[src/rtl/md_pkg.sv]
// md_pkg: shared constants and state type for the MP3 data FIFO pacing engine.
package md_pkg;
  localparam int BYTE_CLKS_FULL = 18;
  localparam int BYTE_CLKS_HALF = 34;
  localparam int CNT_W = 6;
  typedef enum logic [1:0] {IDLE, SEND, WAIT} md_state_e;
endpackage

[src/rtl/md_fifo_if.sv]
// md_fifo_if: Z80-side push/flush signals, DREQ and serializer outputs of md_fifo.
interface md_fifo_if #(parameter int DEPTH_LOG2 = 4);
  logic [7:0] wr_data;
  logic wr_stb;
  logic flush;
  logic halfspeed;
  logic md_dreq;
  logic [7:0] md_din;
  logic md_start;
  logic empty;
  logic full;
  logic [DEPTH_LOG2:0] level;
  logic ovf;
  modport master (output wr_data, wr_stb, flush, halfspeed, md_dreq,
                  input md_din, md_start, empty, full, level, ovf);
  modport slave (input wr_data, wr_stb, flush, halfspeed, md_dreq,
                 output md_din, md_start, empty, full, level, ovf);
endinterface

[src/rtl/md_fifo_mem.sv]
// md_fifo_mem: circular byte array with wrapping read/write pointers and combinational head read.
module md_fifo_mem #(parameter int DEPTH_LOG2 = 4) (
  input  logic       cpu_clock,
  input  logic       rst_n,
  input  logic       push_i,
  input  logic       pop_i,
  input  logic       clr_i,
  input  logic [7:0] wdata_i,
  output logic [7:0] head_o
);
  logic [7:0] mem_q [2**DEPTH_LOG2];
  logic [DEPTH_LOG2-1:0] wp_q, rp_q;
  always_ff @(posedge cpu_clock)
    if (push_i) mem_q[wp_q] <= wdata_i;
  always_ff @(posedge cpu_clock or negedge rst_n)
    if (!rst_n) begin
      wp_q <= '0;
      rp_q <= '0;
    end else begin
      wp_q <= clr_i ? '0 : wp_q + DEPTH_LOG2'(push_i);
      rp_q <= clr_i ? '0 : rp_q + DEPTH_LOG2'(pop_i);
    end
  assign head_o = mem_q[rp_q];
endmodule

[src/rtl/md_fifo.sv]
// md_fifo: byte FIFO issuing one paced serializer start per byte while DREQ is high.
// Define MD_FIFO_DREQ_SYNC_EN to pass md_dreq through a 2-flop synchronizer.
module md_fifo
  import md_pkg::*;
#(parameter int DEPTH_LOG2 = 4) (
  input logic      cpu_clock,
  input logic      rst_n,
  md_fifo_if.slave bus
);
  localparam int CW = DEPTH_LOG2 + 1;
  logic dreq_s;
`ifdef MD_FIFO_DREQ_SYNC_EN
  logic [1:0] sync_q;
  always_ff @(posedge cpu_clock or negedge rst_n)
    if (!rst_n) sync_q <= '0;
    else sync_q <= {sync_q[0], bus.md_dreq};
  assign dreq_s = sync_q[1];
`else
  assign dreq_s = bus.md_dreq;
`endif
  md_state_e state_q, state_d;
  logic [CNT_W-1:0] cnt_q, cnt_d;
  logic [CW-1:0] count_q, count_d;
  logic [7:0] din_q, din_d, head;
  logic empty_q, full_q, ovf_q, ovf_d, push, pop;
  md_fifo_mem #(.DEPTH_LOG2(DEPTH_LOG2)) u_mem (
    .cpu_clock(cpu_clock),
    .rst_n(rst_n),
    .push_i(push),
    .pop_i(pop),
    .clr_i(bus.flush),
    .wdata_i(bus.wr_data),
    .head_o(head)
  );
  // The head byte is latched on entry to SEND so md_din is stable while md_start is high.
  always_comb begin
    pop = state_q == SEND && !bus.flush && !empty_q;
    push = bus.wr_stb && !bus.flush && (!full_q || pop);
    state_d = (state_q == IDLE) ? ((!empty_q && dreq_s) ? SEND : IDLE)
            : (state_q == SEND) ? WAIT
            : ((cnt_q == CNT_W'(2)) ? IDLE : WAIT);
    cnt_d = (state_q == SEND) ? (bus.halfspeed ? CNT_W'(BYTE_CLKS_HALF) : CNT_W'(BYTE_CLKS_FULL))
          : (state_q == WAIT) ? cnt_q - CNT_W'(1) : cnt_q;
    din_d = (state_q == IDLE && state_d == SEND) ? head : din_q;
    count_d = bus.flush ? '0 : count_q + CW'(push) - CW'(pop);
    ovf_d = !bus.flush && (ovf_q || (bus.wr_stb && full_q && !pop));
  end
  always_ff @(posedge cpu_clock or negedge rst_n)
    if (!rst_n) begin
      state_q <= IDLE;
      cnt_q <= '0;
      din_q <= '0;
      count_q <= '0;
      empty_q <= 1'b1;
      full_q <= 1'b0;
      ovf_q <= 1'b0;
    end else begin
      state_q <= state_d;
      cnt_q <= cnt_d;
      din_q <= din_d;
      count_q <= count_d;
      empty_q <= count_d == '0;
      full_q <= count_d == CW'(2**DEPTH_LOG2);
      ovf_q <= ovf_d;
    end
  assign bus.md_din = din_q;
  assign bus.md_start = state_q == SEND;
  assign bus.empty = empty_q;
  assign bus.full = full_q;
  assign bus.level = count_q;
  assign bus.ovf = ovf_q;
endmodule

[src/flat_wrapper.sv]
// flat-port wrapper written by rule: the top's interface ports become plain ports
module md_fifo_flat import md_pkg::*;
#(parameter int DEPTH_LOG2 = 4)
  (cpu_clock, rst_n, bus_wr_data, bus_wr_stb, bus_flush, bus_halfspeed, bus_md_dreq, bus_md_din, bus_md_start, bus_empty, bus_full, bus_level, bus_ovf);
  md_fifo_if #(.DEPTH_LOG2(DEPTH_LOG2)) bus_i ();
  input logic cpu_clock;
  input logic rst_n;
  input wire logic [$bits(bus_i.wr_data)-1:0] bus_wr_data;
  input wire logic [$bits(bus_i.wr_stb)-1:0] bus_wr_stb;
  input wire logic [$bits(bus_i.flush)-1:0] bus_flush;
  input wire logic [$bits(bus_i.halfspeed)-1:0] bus_halfspeed;
  input wire logic [$bits(bus_i.md_dreq)-1:0] bus_md_dreq;
  output wire logic [$bits(bus_i.md_din)-1:0] bus_md_din;
  output wire logic [$bits(bus_i.md_start)-1:0] bus_md_start;
  output wire logic [$bits(bus_i.empty)-1:0] bus_empty;
  output wire logic [$bits(bus_i.full)-1:0] bus_full;
  output wire logic [$bits(bus_i.level)-1:0] bus_level;
  output wire logic [$bits(bus_i.ovf)-1:0] bus_ovf;
  assign bus_i.wr_data = bus_wr_data;
  assign bus_i.wr_stb = bus_wr_stb;
  assign bus_i.flush = bus_flush;
  assign bus_i.halfspeed = bus_halfspeed;
  assign bus_i.md_dreq = bus_md_dreq;
  assign bus_md_din = bus_i.md_din;
  assign bus_md_start = bus_i.md_start;
  assign bus_empty = bus_i.empty;
  assign bus_full = bus_i.full;
  assign bus_level = bus_i.level;
  assign bus_ovf = bus_i.ovf;
  md_fifo #(.DEPTH_LOG2(DEPTH_LOG2)) u_core (.cpu_clock(cpu_clock), .rst_n(rst_n), .bus(bus_i));
endmodule
[config.mk]
export PLATFORM = ihp-sg13g2
export DESIGN_NAME = md_fifo_flat
export DESIGN_NICKNAME = d
export VERILOG_FILES = /design/src/rtl/md_pkg.sv /design/src/rtl/md_fifo_if.sv /design/src/rtl/md_fifo_mem.sv /design/src/rtl/md_fifo.sv /design/src/flat_wrapper.sv
export SDC_FILE = /design/constraint.sdc
export NUM_CORES = 1
export LEC_CHECK = 0
export BUFFER_PORTS_ARGS = -buffer_cell sg13g2_buf_2
export CORE_ASPECT_RATIO = 2
export CORE_MARGIN = 24
export CORE_UTILIZATION = 25
export CTS_CLUSTER_DIAMETER = 120
export DETAILED_ROUTE_END_ITERATION = 7
export PLACE_DENSITY_LB_ADDON = 0.3
export SYNTH_ARGS = -nofsm -noshare
export SYNTH_HDL_FRONTEND = slang
export SYNTH_SLANG_ARGS = --single-unit
[constraint.sdc]
create_clock -name cpu_clock -period 1.3 [get_ports cpu_clock]
set_input_delay 0.26 -clock cpu_clock [delete_from_list [all_inputs] [get_ports cpu_clock]]
set_output_delay 0.26 -clock cpu_clock [all_outputs]
set_load 0.02 [all_outputs]
Word level (Yosys, flattened, before mapping)

Memory sizes are Yosys's and may differ from the RTL's. A register that Yosys moved wholly into a read port is not among the register bits.
Cells that the tools add are included.
Widths: inputs -> output; s select.

Memory bits (read-only): 0
Memories: 1
Word-level logic and storage cells: 50
Output and inout port bits: 17
Bits in latches: 0
Bits of input ports: 14
Register bits after elaboration: 24
Bits in writable memories: 128

Memories:

| memory             | depth | bits a word | read ports | clocked after Yosys merged registers in | write ports | line              | text |
|---|---|---|---|---|---|---|---|
| u_core.u_mem.mem_q | 16    | 8           | 1          | 1                                       | 1           | md_fifo_mem.sv:11 | `logic [7:0] mem_q [2**DEPTH_LOG2];` |

Multiply operators: 0
Add/sub/neg operators: 5
Divide/modulo/power cells: 0
Eq/ne operators: 5
Muxes and demuxes: 12
Shift-type cells: 0
$lt $le $gt $ge: 0
Bitwise gates (word level): 0
Reductions and logical operators: 19

Operators with widths:

| cell                | count |
|---|---|
| $mux 6              | 3 |
| $logic_and 1x1->1   | 9 |
| $add 4x1->4         | 2 |
| $mux 4              | 2 |
| $eq 6x2->1 const B  | 1 |
| $mux 2              | 3 |
| $sub 6x1->6 const B | 1 |
| $add 5x1->5         | 1 |
| $eq 5x5->1 const B  | 1 |
| $logic_not 1->1     | 5 |
| $logic_not 5->1     | 1 |
| $mux 5              | 1 |
| $sub 5x1->5         | 1 |
| $eq 2x1->1 const B  | 2 |
| $mux 1              | 3 |
| $eq 2x2->1 const B  | 1 |
| $logic_not 2->1     | 1 |
| $logic_or 1x1->1    | 2 |
| $reduce_bool 2->1   | 1 |

Longest topological paths before layout

Gate-level depths: netlist of run 1.

Depth in word-level cells: 9
Mapped depth: 9
Depth with buffers taken out: 6

Hierarchy

A second synthesis of run 1 with hierarchy kept.

Cells, all modules: 547
Area, all modules: 13982.9 µm²

Modules (own cells, without submodules):

| module      | times used | sequential area each (µm²) | cells an instance | area each (µm²) |
|---|---|---|---|---|
| md_fifo_mem | 1          | 6662.5                     | 420               | 11711.3 |
| md_fifo     | 1          | 1175.7                     | 127               | 2271.5 |

Least setup slack after synthesis of run 1

OpenSTA, ideal clock, no wires.

Path type: input to register
Start point: input port bus_flush
End point: memory u_core.u_mem.mem_q[15][0]
Data arrival time: 1137 ps
Stages on the path: 7
Path buffers: 2
Slack: 40 ps
Cell sequence: buf_2 nand2b_1 a21oi_2 nand3_1 nor2_2 buf_8 mux2_1

Word-level cells in the longest chain between the ends: 7

Ends and longest elaborated chain:

| what                            | line                         | text |
|---|---|---|
| start: declaration              | flat_wrapper.sv:10           | `input wire logic [$bits(bus_i.flush)-1:0] bus_flush;` |
| $logic_not 1->1 *               | md_fifo.sv:37, md_fifo.sv:38 |  |
| $logic_and 1x1->1 (2 in series) | md_fifo.sv:37                | `pop = state_q == SEND && !bus.flush && !empty_q;` |
| $logic_or 1x1->1                | md_fifo.sv:38                | `push = bus.wr_stb && !bus.flush && (!full_q \|\| pop);` |
| $logic_and 1x1->1 *             | md_fifo.sv:38                |  |
| $mux 1 *                        | md_fifo_mem.sv:14            | `if (push_i) mem_q[wp_q] <= wdata_i;` |
| $mux 1 (implied by the code) *  | md_fifo_mem.sv:14            |  |
| end: declaration                | md_fifo_mem.sv:11            |  |

Every way passes the cells marked *; elsewhere a longest branch is shown, timed or not.

Final worst setup path of run 1

Start point: register u_core.state_q[1]
End point: memory u_core.u_mem.mem_q[3][4]

Word-level cells in the longest chain between the ends: 7

Ends and longest elaborated chain:

| what                            | line              | text |
|---|---|---|
| start: declaration              | md_fifo.sv:21     | `md_state_e state_q, state_d;` |
| start signal: assignment        | md_fifo.sv:58     | `state_q <= state_d;` |
| $eq 2x1->1                      | md_fifo.sv:37     |  |
| $logic_and 1x1->1 (2 in series) | md_fifo.sv:37     |  |
| $logic_or 1x1->1                | md_fifo.sv:38     |  |
| $logic_and 1x1->1               | md_fifo.sv:38     |  |
| $mux 1                          | md_fifo_mem.sv:14 |  |
| $mux 1 (implied by the code)    | md_fifo_mem.sv:14 |  |

No other way between the ends.

==> metrics, run 1 <==
Gate power share=7.2%; Die Area=81,800 µm²; largest net degree at the start of global routing=17; main area contributors after synthesis=dfrbpq_1 56%, mux2_1 18%, mux4_1 8.5%, o21ai_1 1.8%, buf_1 1.5%; Worst Hold End=u_core.state_q[0]; post-synthesis compound-gate area fraction=3.62%; Crit path largest cell delay=180 ps; initial antenna violation count=0; share of cells above drive strength 1=16.6%; Metal3 Wirelength=9860 µm; leakage=2440 nW; wire length on Metal4=320 µm; Area Growth Syn to Fin=28.3%; crit share post-route=106%; Iteration-0 DRC Markers=227; Clk pwr share=46.1%; crit end category=flop; First-pass DRT Iterations=4; placed insts=758; Max Buffers Root-to-Sink=3; CTS clk-pin slew, worst paths=20 ps; Port Buffers=30; FF+latch count, synth=160; DRT antenna net count=0; CP required=1470 ps; yosys warns=1; hold_sp=bus_md_dreq; XOR/XNOR Fraction of Synth Area=1.15%; Rel. slew slack=89.3%; Crit path top cell by count=buf_2; Starting Density=25.3%; CP Max Fanout=4; final non-filler cell total=817; dpl cell area=15,500 µm²; Mapped Cells=573; Via density=5.89; critical-path cell list=nand3b_1, buf_2, a21oi_2, buf_2, nand3_1, buf_4, nor2b_2, buf_8, mux2_1; status=finished, violations left; routability cong.=0.461; Routed wire per std cell=32.5 µm; CTS tree=done; worst vdd ir=6.95 mV; cell taking the most area after synthesis=dfrbpq_1; clk sink count=160; Sw Share=17.2%; die width=215 µm; simple-gate share of the synthesized area=7.33%; Metal2 wire length=16,400 µm; Fillers=3,488; most common cell in the netlist=dfrbpq_1; worst min path class=in -> reg; Startpoint Class=flop; DP Wirelength=20,200 µm; multiplexer share of the synthesized area=26.5%; Worst Hold Depth=3; top_reg_cell synth=dfrbpq_1; Final Skew=7.43 ps; Final Hold Vio Count=0; Sw Pwr=0.00278 W; Worst-Skew Late Latency=290 ps; Top delay family on crit path=buffers and inverters; synthesized area per cell=24.2 µm²; crit path buf inv count=4; global-route wire length before repair=39,300 µm; area of the mapped netlist=13,900 µm²; slowest stage cell, crit path=nand3b_1; area occupied by multi-input gates=5400 µm²; Max Cap Viol=0; DRC=0; Synth top area share=56.5%; Top Ports=31; violated checks=max-fanout violations, negative setup slack; vias in the first global route=5,216; setup_tns=-1450 ps; Layout Nets=833; Reg-to-Reg End=u_core.u_mem.mem_q[3][4]; critical path class=reg -> reg; combinational family with the most area after synthesis=multiplexers; remaining global-route overflow=0; std cell rows=87; Post-synth top cells=160 x dfrbpq_1, 138 x mux2_1, 31 x mux4_1, 29 x buf_1, 28 x o21ai_1; worst flop-to-flop path startpoint=u_core.state_q[1]; core region area=54,800 µm²; minimum clock period=1380 ps; sequential element share of the synthesized area=56.5%; Slew @ Worst Pin=269 ps; Final setup viols=51; reg2reg path depth=9; total CTS buffers=49; fin worst setup slack=-76.1 ps; Reg area=7840 µm²; Worst R2R Setup Slack=-80 ps; power per cell area=905 nW/µm²; Max Slew Vio Count=0; Routed Wire Length=26,600 µm; Die Y=381 µm; Sequential Power Share=46.7%; Worst Path Arrival=1540 ps; post-synth cell types=33; CTS Root Cell=buf_16; Vias=4,813; tap cell count=0; # diodes=0; Max Fclk=0.727 GHz; max-fanout violation count=1; GRT Overall Usage=4.46%; H-Tree Depth=5; Cell Int Power=0.0133 W; unrepaired setup endpoints after global routing=yes; design area=17,800 µm²
[sequential cells by signal, summed over array words and instances (netlist names)]
name and count:
u_core.u_mem.wp_q 4, u_core.bus.md_din 8, u_core.cnt_q 6, u_core.bus.empty 1, u_core.u_mem.rp_q 4, u_core.bus.level 5, u_core.bus.full 1, u_core.u_mem.mem_q 128
u_core.bus.ovf 1, u_core.state_q 2
[worst max-delay path by stage]
| stage | cells past startpoint | startpoint | endpoint | slack, ps |
|---|---|---|---|---|
| 2_1_floorplan | 7 | bus_flush | u_core.u_mem.mem_q[15][0] | 40 |
| 3_3_place_gp | 9 | bus_flush | u_core.u_mem.mem_q[3][4] | -80 |
| 4_1_cts | 8 | u_core.state_q[1] | u_core.u_mem.mem_q[3][4] | -20 |
| 6_report | 9 | u_core.state_q[1] | u_core.u_mem.mem_q[3][4] | -80 |
| 5_1_grt | 9 | u_core.state_q[1] | u_core.u_mem.mem_q[3][4] | -170 |
| 3_5_place_dp | 9 | bus_flush | u_core.u_mem.mem_q[3][4] | -70 |
[cell usage in the layout, fill, tap and decap left out, drive strengths merged, types with 3 or more instances in the layout]
master | synthesis | routed
nor3 | 7 | 7
nand2 | 16 | 16
dfrbpq | 160 | 160
xor2 | 5 | 5
nor2 | 26 | 26
a21oi | 12 | 12
a22oi | 10 | 10
nor2b | 17 | 17
nand3 | 9 | 9
mux2 | 138 | 138
nand4 | 4 | 4
and2 | 5 | 5
nor4 | 5 | 5
inv | 10 | 10
nand2b | 9 | 9
buf | 59 | 176
xnor2 | 6 | 6
mux4 | 31 | 31
and3 | 3 | 3
o21ai | 28 | 28
tiehi | 1 | 128
or3 | 6 | 6
[metal layers]
layer,share of wire (%),GRT usage [%],vias up
Metal1,-,-,2580
Metal3,37,5.99,54
Metal4,1.2,0,0
Metal2,62,12.5,2179
Metal5,0,0,-
[logic make-up (layout without fill, tap and decap cells)]
logic type      count (synthesis)  after routing
compound gates                 52             52
xor+xnor                       11             11
buf+inv                        69            186
flops                         160            160
mux                           169            169
other cells                     1            128
simple gates                  111            111
[area by class of cell]
cell class,count,share of cell area [%]
tie cells,128,5.22
multi-input cells,343,30.3
repair buffers,127,7.66
inverters,10,0.306
clock buffers,49,12.5
flip-flops and latches,160,44.0
[stage by stage]
stage	utilization [%]	hold slack (ps)	total power, W	setup WS [ps]
3_5_place_dp	28.2	286	0.00874	-72.9
5_1_grt	32.5	139	0.0166	-169
2_1_floorplan	-	297	0.00836	40.3
6_report	32.5	169	0.0161	-76.1
3_3_place_gp	28.2	280	0.00873	-75.1
4_1_cts	32.4	138	0.0162	-23.7
[worst min-delay path, delay by kind of cell]
kind,cells,cell delay (ps)
buffers and inverters,2,100
and+or+nand+nor,1,60
[what timing repair did]
item                                    4_1_cts  5_1_grt
endpoints found under the setup margin       11      108
pin swaps                                     2        4
hold buffers                                  0        0
resized for setup                             2       11
setup buffers                                 8        3
[power by group through the flow]
stage | logic [W] | clock network [W] | registers (W)
2_1_floorplan | 0.000790 | 0 | 0.00757
3_3_place_gp | 0.00116 | 0 | 0.00757
3_5_place_dp | 0.00117 | 0 | 0.00758
4_1_cts | 0.00118 | 0.00750 | 0.00753
5_1_grt | 0.00129 | 0.00773 | 0.00758
6_report | 0.00116 | 0.00743 | 0.00753
No activity file was read; power rests on OpenSTA's default activity.
==> run 2, diff against run 1 <==
Settings changed: RECOVER_POWER from default to 50.
==> metrics, run 2 (synthesis gave the netlist of run 1 again) <==
critical-path cell list=nand3b_1, buf_2, a21oi_2, buf_2, nand3_1, buf_4, nor2b_2, buf_8, mux2_1; Slew @ Worst Pin=269 ps; fin worst setup slack=-76.1 ps; remaining global-route overflow=0; Worst Path Arrival=1540 ps; Max Fclk=0.727 GHz; setup_tns=-1450 ps; most frequent cells in the layout=160 x dfrbpq_1, 138 x mux2_1, 128 x tiehi; tap cell count=0; Max Buffers Root-to-Sink=3; Crit path largest cell delay=180 ps; First-pass DRT Iterations=4; Final Hold Vio Count=0; CP Max Fanout=4; DRC=0; Iteration-0 DRC Markers=228; clk sink count=160; Routed wire per std cell=32.5 µm; Largest register FFs=128; crit end category=flop; most common cell after layout, fill and taps aside=dfrbpq_1; Max Cap Viol=0; power per cell area=905 nW/µm²; total CTS buffers=49; Clk pwr share=46.1%; routability cong.=0.461; Max Slew Vio Count=0; violated checks=max-fanout violations, negative setup slack; Final Skew=7.43 ps; # diodes=0; CTS clk-pin slew, worst paths=20 ps; Power Total=0.0161 W; Vias=4,815; Starting Density=25.3%; Via density=5.89; slowest stage cell, crit path=nand3b_1; unrepaired setup endpoints after global routing=yes; initial antenna violation count=0; CTS Root Cell=buf_16; Final setup viols=51; dpl cell area=15,500 µm²; share of cells above drive strength 1=16.4%; worst vdd ir=6.95 mV; largest net degree at the start of global routing=17; Sequential Power Share=46.7%; max-fanout violation count=1; std cell rows=87; Cell Int Power=0.0133 W; largest register by flop count=u_core.u_mem.mem_q; global-route wire length before repair=39,300 µm; Die Y=381 µm; post-cts hold buffer count=0; minimum clock period=1380 ps; CP required=1470 ps; design area=17,800 µm²; Gate power share=7.2%; Die Area=81,800 µm²; Place WS=-72.9 ps; H-Tree Depth=5; GRT Overall Usage=4.46%; Util after Layout=32.5%; Startpoint Class=flop; Sw Pwr=0.00278 W; Top Ports=31; worst min path class=in -> reg; Top delay family on crit path=buffers and inverters; wire length on Metal4=320 µm; Worst-Skew Late Latency=290 ps; DP Wirelength=20,200 µm; critical path class=reg -> reg; vias in the first global route=5,216; Sw Share=17.2%; Metal2 wire length=16,400 µm; Layout Nets=833; CTS tree=done; Area Growth Syn to Fin=28.3%; crit path buf inv count=4; core region area=54,800 µm²; Routed Wire Length=26,600 µm; Metal3 Wirelength=9870 µm; Rel. slew slack=89.3%; die width=215 µm; Port Buffers=30; status=finished, violations left; leakage=2440 nW; DRT antenna net count=0; crit share post-route=106%; Crit path top cell by count=buf_2
[run 2: worst paths after layout]
check,startpoint,to,slack [ps],depth (start not counted)
worst max-delay path,u_core.state_q[1],u_core.u_mem.mem_q[3][4],-80,9
worst min-delay path,bus_md_dreq,u_core.state_q[0],170,3
worst max register to register,u_core.state_q[1],u_core.u_mem.mem_q[3][4],-80,9
worst min register to register,u_core.bus.ovf,u_core.bus.ovf,280,2
max in group asynchronous,rst_n,u_core.u_mem.wp_q[3],650,2
min in group asynchronous,rst_n,u_core.bus.ovf,320,1
[run 2: worst reg2reg max path: cells and delay by family (launching register included)]
family	cells	stage delay (ps)
AOI/OAI and AO/OA	1	90
buffers and inverters	4	470
DFF	1	170
muxes	1	150
and+or+nand+nor	3	390
[run 2: repair_timing]
action	CTS	global route
cloned	0	0
gates resized for setup	2	11
setup buffers	8	3
pin swaps	2	4
setup endpoints to repair	11	108
[run 2: cell type report]
class	instances	area (µm²)
Tie cell	128	929
Inverter	10	54.4
Clock buffer	49	2220
Sequential cell	160	7840
Timing Repair Buffer	127	1360
Fill cell	3490	37000
Multi-Input combinational cell	343	5400
[run 2: metrics by stage]
step,hold WS (ps),cells
final,169,817
after global routing,139,817
after CTS,138,815
after detailed placement,286,758
after global placement,280,758
after floorplan,297,700
[run 2: metal layers]
metal	track usage (%)	up-vias	part of all wire, %
Metal1	-	2580	-
Metal2	12.5	2181	62
Metal3	5.99	54	37
Metal4	0	0	1.2
Metal5	0	-	0
[run 2: power by group through the flow]
| stage | logic (W) | clock network, W | registers, W |
|---|---|---|---|
| 2_1_floorplan | 0.000790 | 0 | 0.00757 |
| 3_3_place_gp | 0.00116 | 0 | 0.00757 |
| 3_5_place_dp | 0.00117 | 0 | 0.00758 |
| 4_1_cts | 0.00118 | 0.00750 | 0.00753 |
| 5_1_grt | 0.00129 | 0.00773 | 0.00758 |
| 6_report | 0.00116 | 0.00743 | 0.00753 |
==> run 3, diff against run 2 <==
Settings changed: CORE_MARGIN 24 to 22, SETUP_SLACK_MARGIN from default to 0.05.
==> metrics, run 3 (synthesis gave the netlist of run 1 again) <==
violated checks=max-fanout violations, negative setup slack; CP Max Fanout=5; Vias=4,878; largest register by flop count=u_core.u_mem.mem_q; clk sink count=160; DP Wirelength=19,700 µm; Metal2 wire length=16,100 µm; reg2reg path depth=8; design area=18,000 µm²; wire length on Metal4=154 µm; vias in the first global route=5,321; CTS tree=done; Iteration-0 DRC Markers=127; CTS clk-pin slew, worst paths=20 ps; dpl cell area=15,600 µm²; Layout Nets=841; most frequent cells in the layout=159 x dfrbpq_1, 138 x mux2_1, 128 x tiehi; Final Skew=6.33 ps; Routed wire per std cell=31.8 µm; initial antenna violation count=0; most common cell after layout, fill and taps aside=dfrbpq_1; global-route wire length before repair=39,800 µm; Final setup viols=8; Startpoint Class=flop; Sw Share=17.1%; power per cell area=893 nW/µm²; crit path buf inv count=3; crit share post-route=102%; Worst Setup EP=u_core.u_mem.mem_q[15][1]; worst min path class=in -> reg; routability cong.=0.485; Final Hold Vio Count=0; Die Area=79,500 µm²; Worst Path Arrival=1500 ps; fin worst setup slack=-23.6 ps; Util after Layout=33.0%; DRC=0; Max Cap Viol=0; tap cell count=0; minimum clock period=1320 ps; die width=211 µm; Metal3 Wirelength=9920 µm; Crit path largest cell delay=170 ps; leakage=2420 nW; Max Slew Vio Count=0; Top Ports=31; Reg-to-Reg End=u_core.u_mem.mem_q[15][1]; largest net degree at the start of global routing=17; Die Y=377 µm; crit end category=flop; Reg area=7840 µm²; Fillers=3,452; Max Fclk=0.756 GHz; Starting Density=25.4%; # diodes=0; slowest stage cell, crit path=dfrbpq_1; critical-path cell list=nand3b_1, buf_2, a21oi_2, nand3_1, buf_4, nor2_2, buf_8, mux2_1; Port Buffers=30; DRT antenna net count=0; Sequential Power Share=46.8%; cell depth of the worst setup path=8; Slew @ Worst Pin=286 ps; Top delay family on crit path=simple AND/OR/NAND/NOR gates; Max Buffers Root-to-Sink=3; status=finished, violations left; critical path class=reg -> reg; remaining global-route overflow=0; Cell Int Power=0.0133 W; H-Tree Depth=5; Sw Pwr=0.00275 W; CP required=1470 ps; share of cells above drive strength 1=16.5%; area occupied by multi-input gates=5420 µm²; Area Growth Syn to Fin=29.7%; Clk pwr share=46.1%; worst vdd ir=8.86 mV; std cell rows=87; core region area=54,600 µm²; Via density=5.91; Rel. slew slack=88.6%; Crit. Startpoint=u_core.state_q[1]; Routed Wire Length=26,200 µm; CTS Root Cell=buf_16; max-fanout violation count=1; Worst-Skew Late Latency=290 ps; GRT Overall Usage=4.60%; unrepaired setup endpoints after global routing=yes; Worst R2R Setup Slack=-20 ps; worst flop-to-flop path startpoint=u_core.state_q[1]; Largest register FFs=128; First-pass DRT Iterations=4; Gate power share=7.0%; total CTS buffers=49
[run 3: stage by stage]
step,hold WS (ps),cells,setup TNS [ps],total power [W],worst slack [ps]
detailed placement,288,762,-1540,0.00873,-67.8
floorplan,297,700,0,0.00836,69.3
global placement,280,762,-1290,0.00872,-61.7
CTS,124,820,0,0.0162,11.9
finish,166,825,-110,0.0161,-23.6
global route,121,825,-2110,0.0166,-104
[run 3: worst register-to-register path, stage by stage, from the launching register on]
cell and delay [ps]:
dfrbpq_1 170, nand3b_1 170, buf_2 130, a21oi_2 110
nand3_1 130, buf_4 120, nor2_2 110, buf_8 120
mux2_1 160
[run 3: worst min-delay path by stage]
stage               slack [ps]                startpoint  cells past startpoint                        to
global placement           280            u_core.bus.ovf                      2            u_core.bus.ovf
detailed placement         290            u_core.bus.ovf                      2            u_core.bus.ovf
finish                     170               bus_md_dreq                      3         u_core.state_q[0]
floorplan                  300  u_core.u_mem.mem_q[4][2]                      1  u_core.u_mem.mem_q[4][2]
global route               120            bus_wr_data[2]                      2  u_core.u_mem.mem_q[1][2]
CTS                        120            bus_wr_data[0]                      2  u_core.u_mem.mem_q[5][0]
[run 3: power groups by stage]
| stage | logic (W) | clock network (W) | registers [W] |
|---|---|---|---|
| after floorplan | 0.000791 | 0 | 0.00757 |
| after global placement | 0.00114 | 0 | 0.00758 |
| after CTS | 0.00116 | 0.00749 | 0.00754 |
| final | 0.00113 | 0.00742 | 0.00753 |
| after detailed placement | 0.00115 | 0 | 0.00759 |
| after global routing | 0.00127 | 0.00771 | 0.00758 |
[run 3: layout make-up]
| class | count | area share, % |
|---|---|---|
| inverter | 10 | 0.302 |
| multi-input combinational | 343 | 30.1 |
| clock buffer | 49 | 12.3 |
| sequential | 160 | 43.5 |
| timing repair buffer | 135 | 8.55 |
| tie | 128 | 5.16 |
[run 3: timing repair]
| action | CTS | global route |
|---|---|---|
| pin swaps | 4 | 11 |
| gates resized for setup | 8 | 17 |
| hold endpoints to repair | 0 | 0 |
| setup endpoints to repair | 53 | 135 |
| setup buffers | 9 | 6 |
| hold buffers | 0 | 0 |
[run 3: layer usage]
metal   vias to the layer above  GRT usage, %  part of all wire, %
Metal4                        0             0                 0.59
Metal2                     2244          12.9                   62
Metal1                     2599             -                    -
Metal5                        -             0                    0
Metal3                       35          6.24                   38
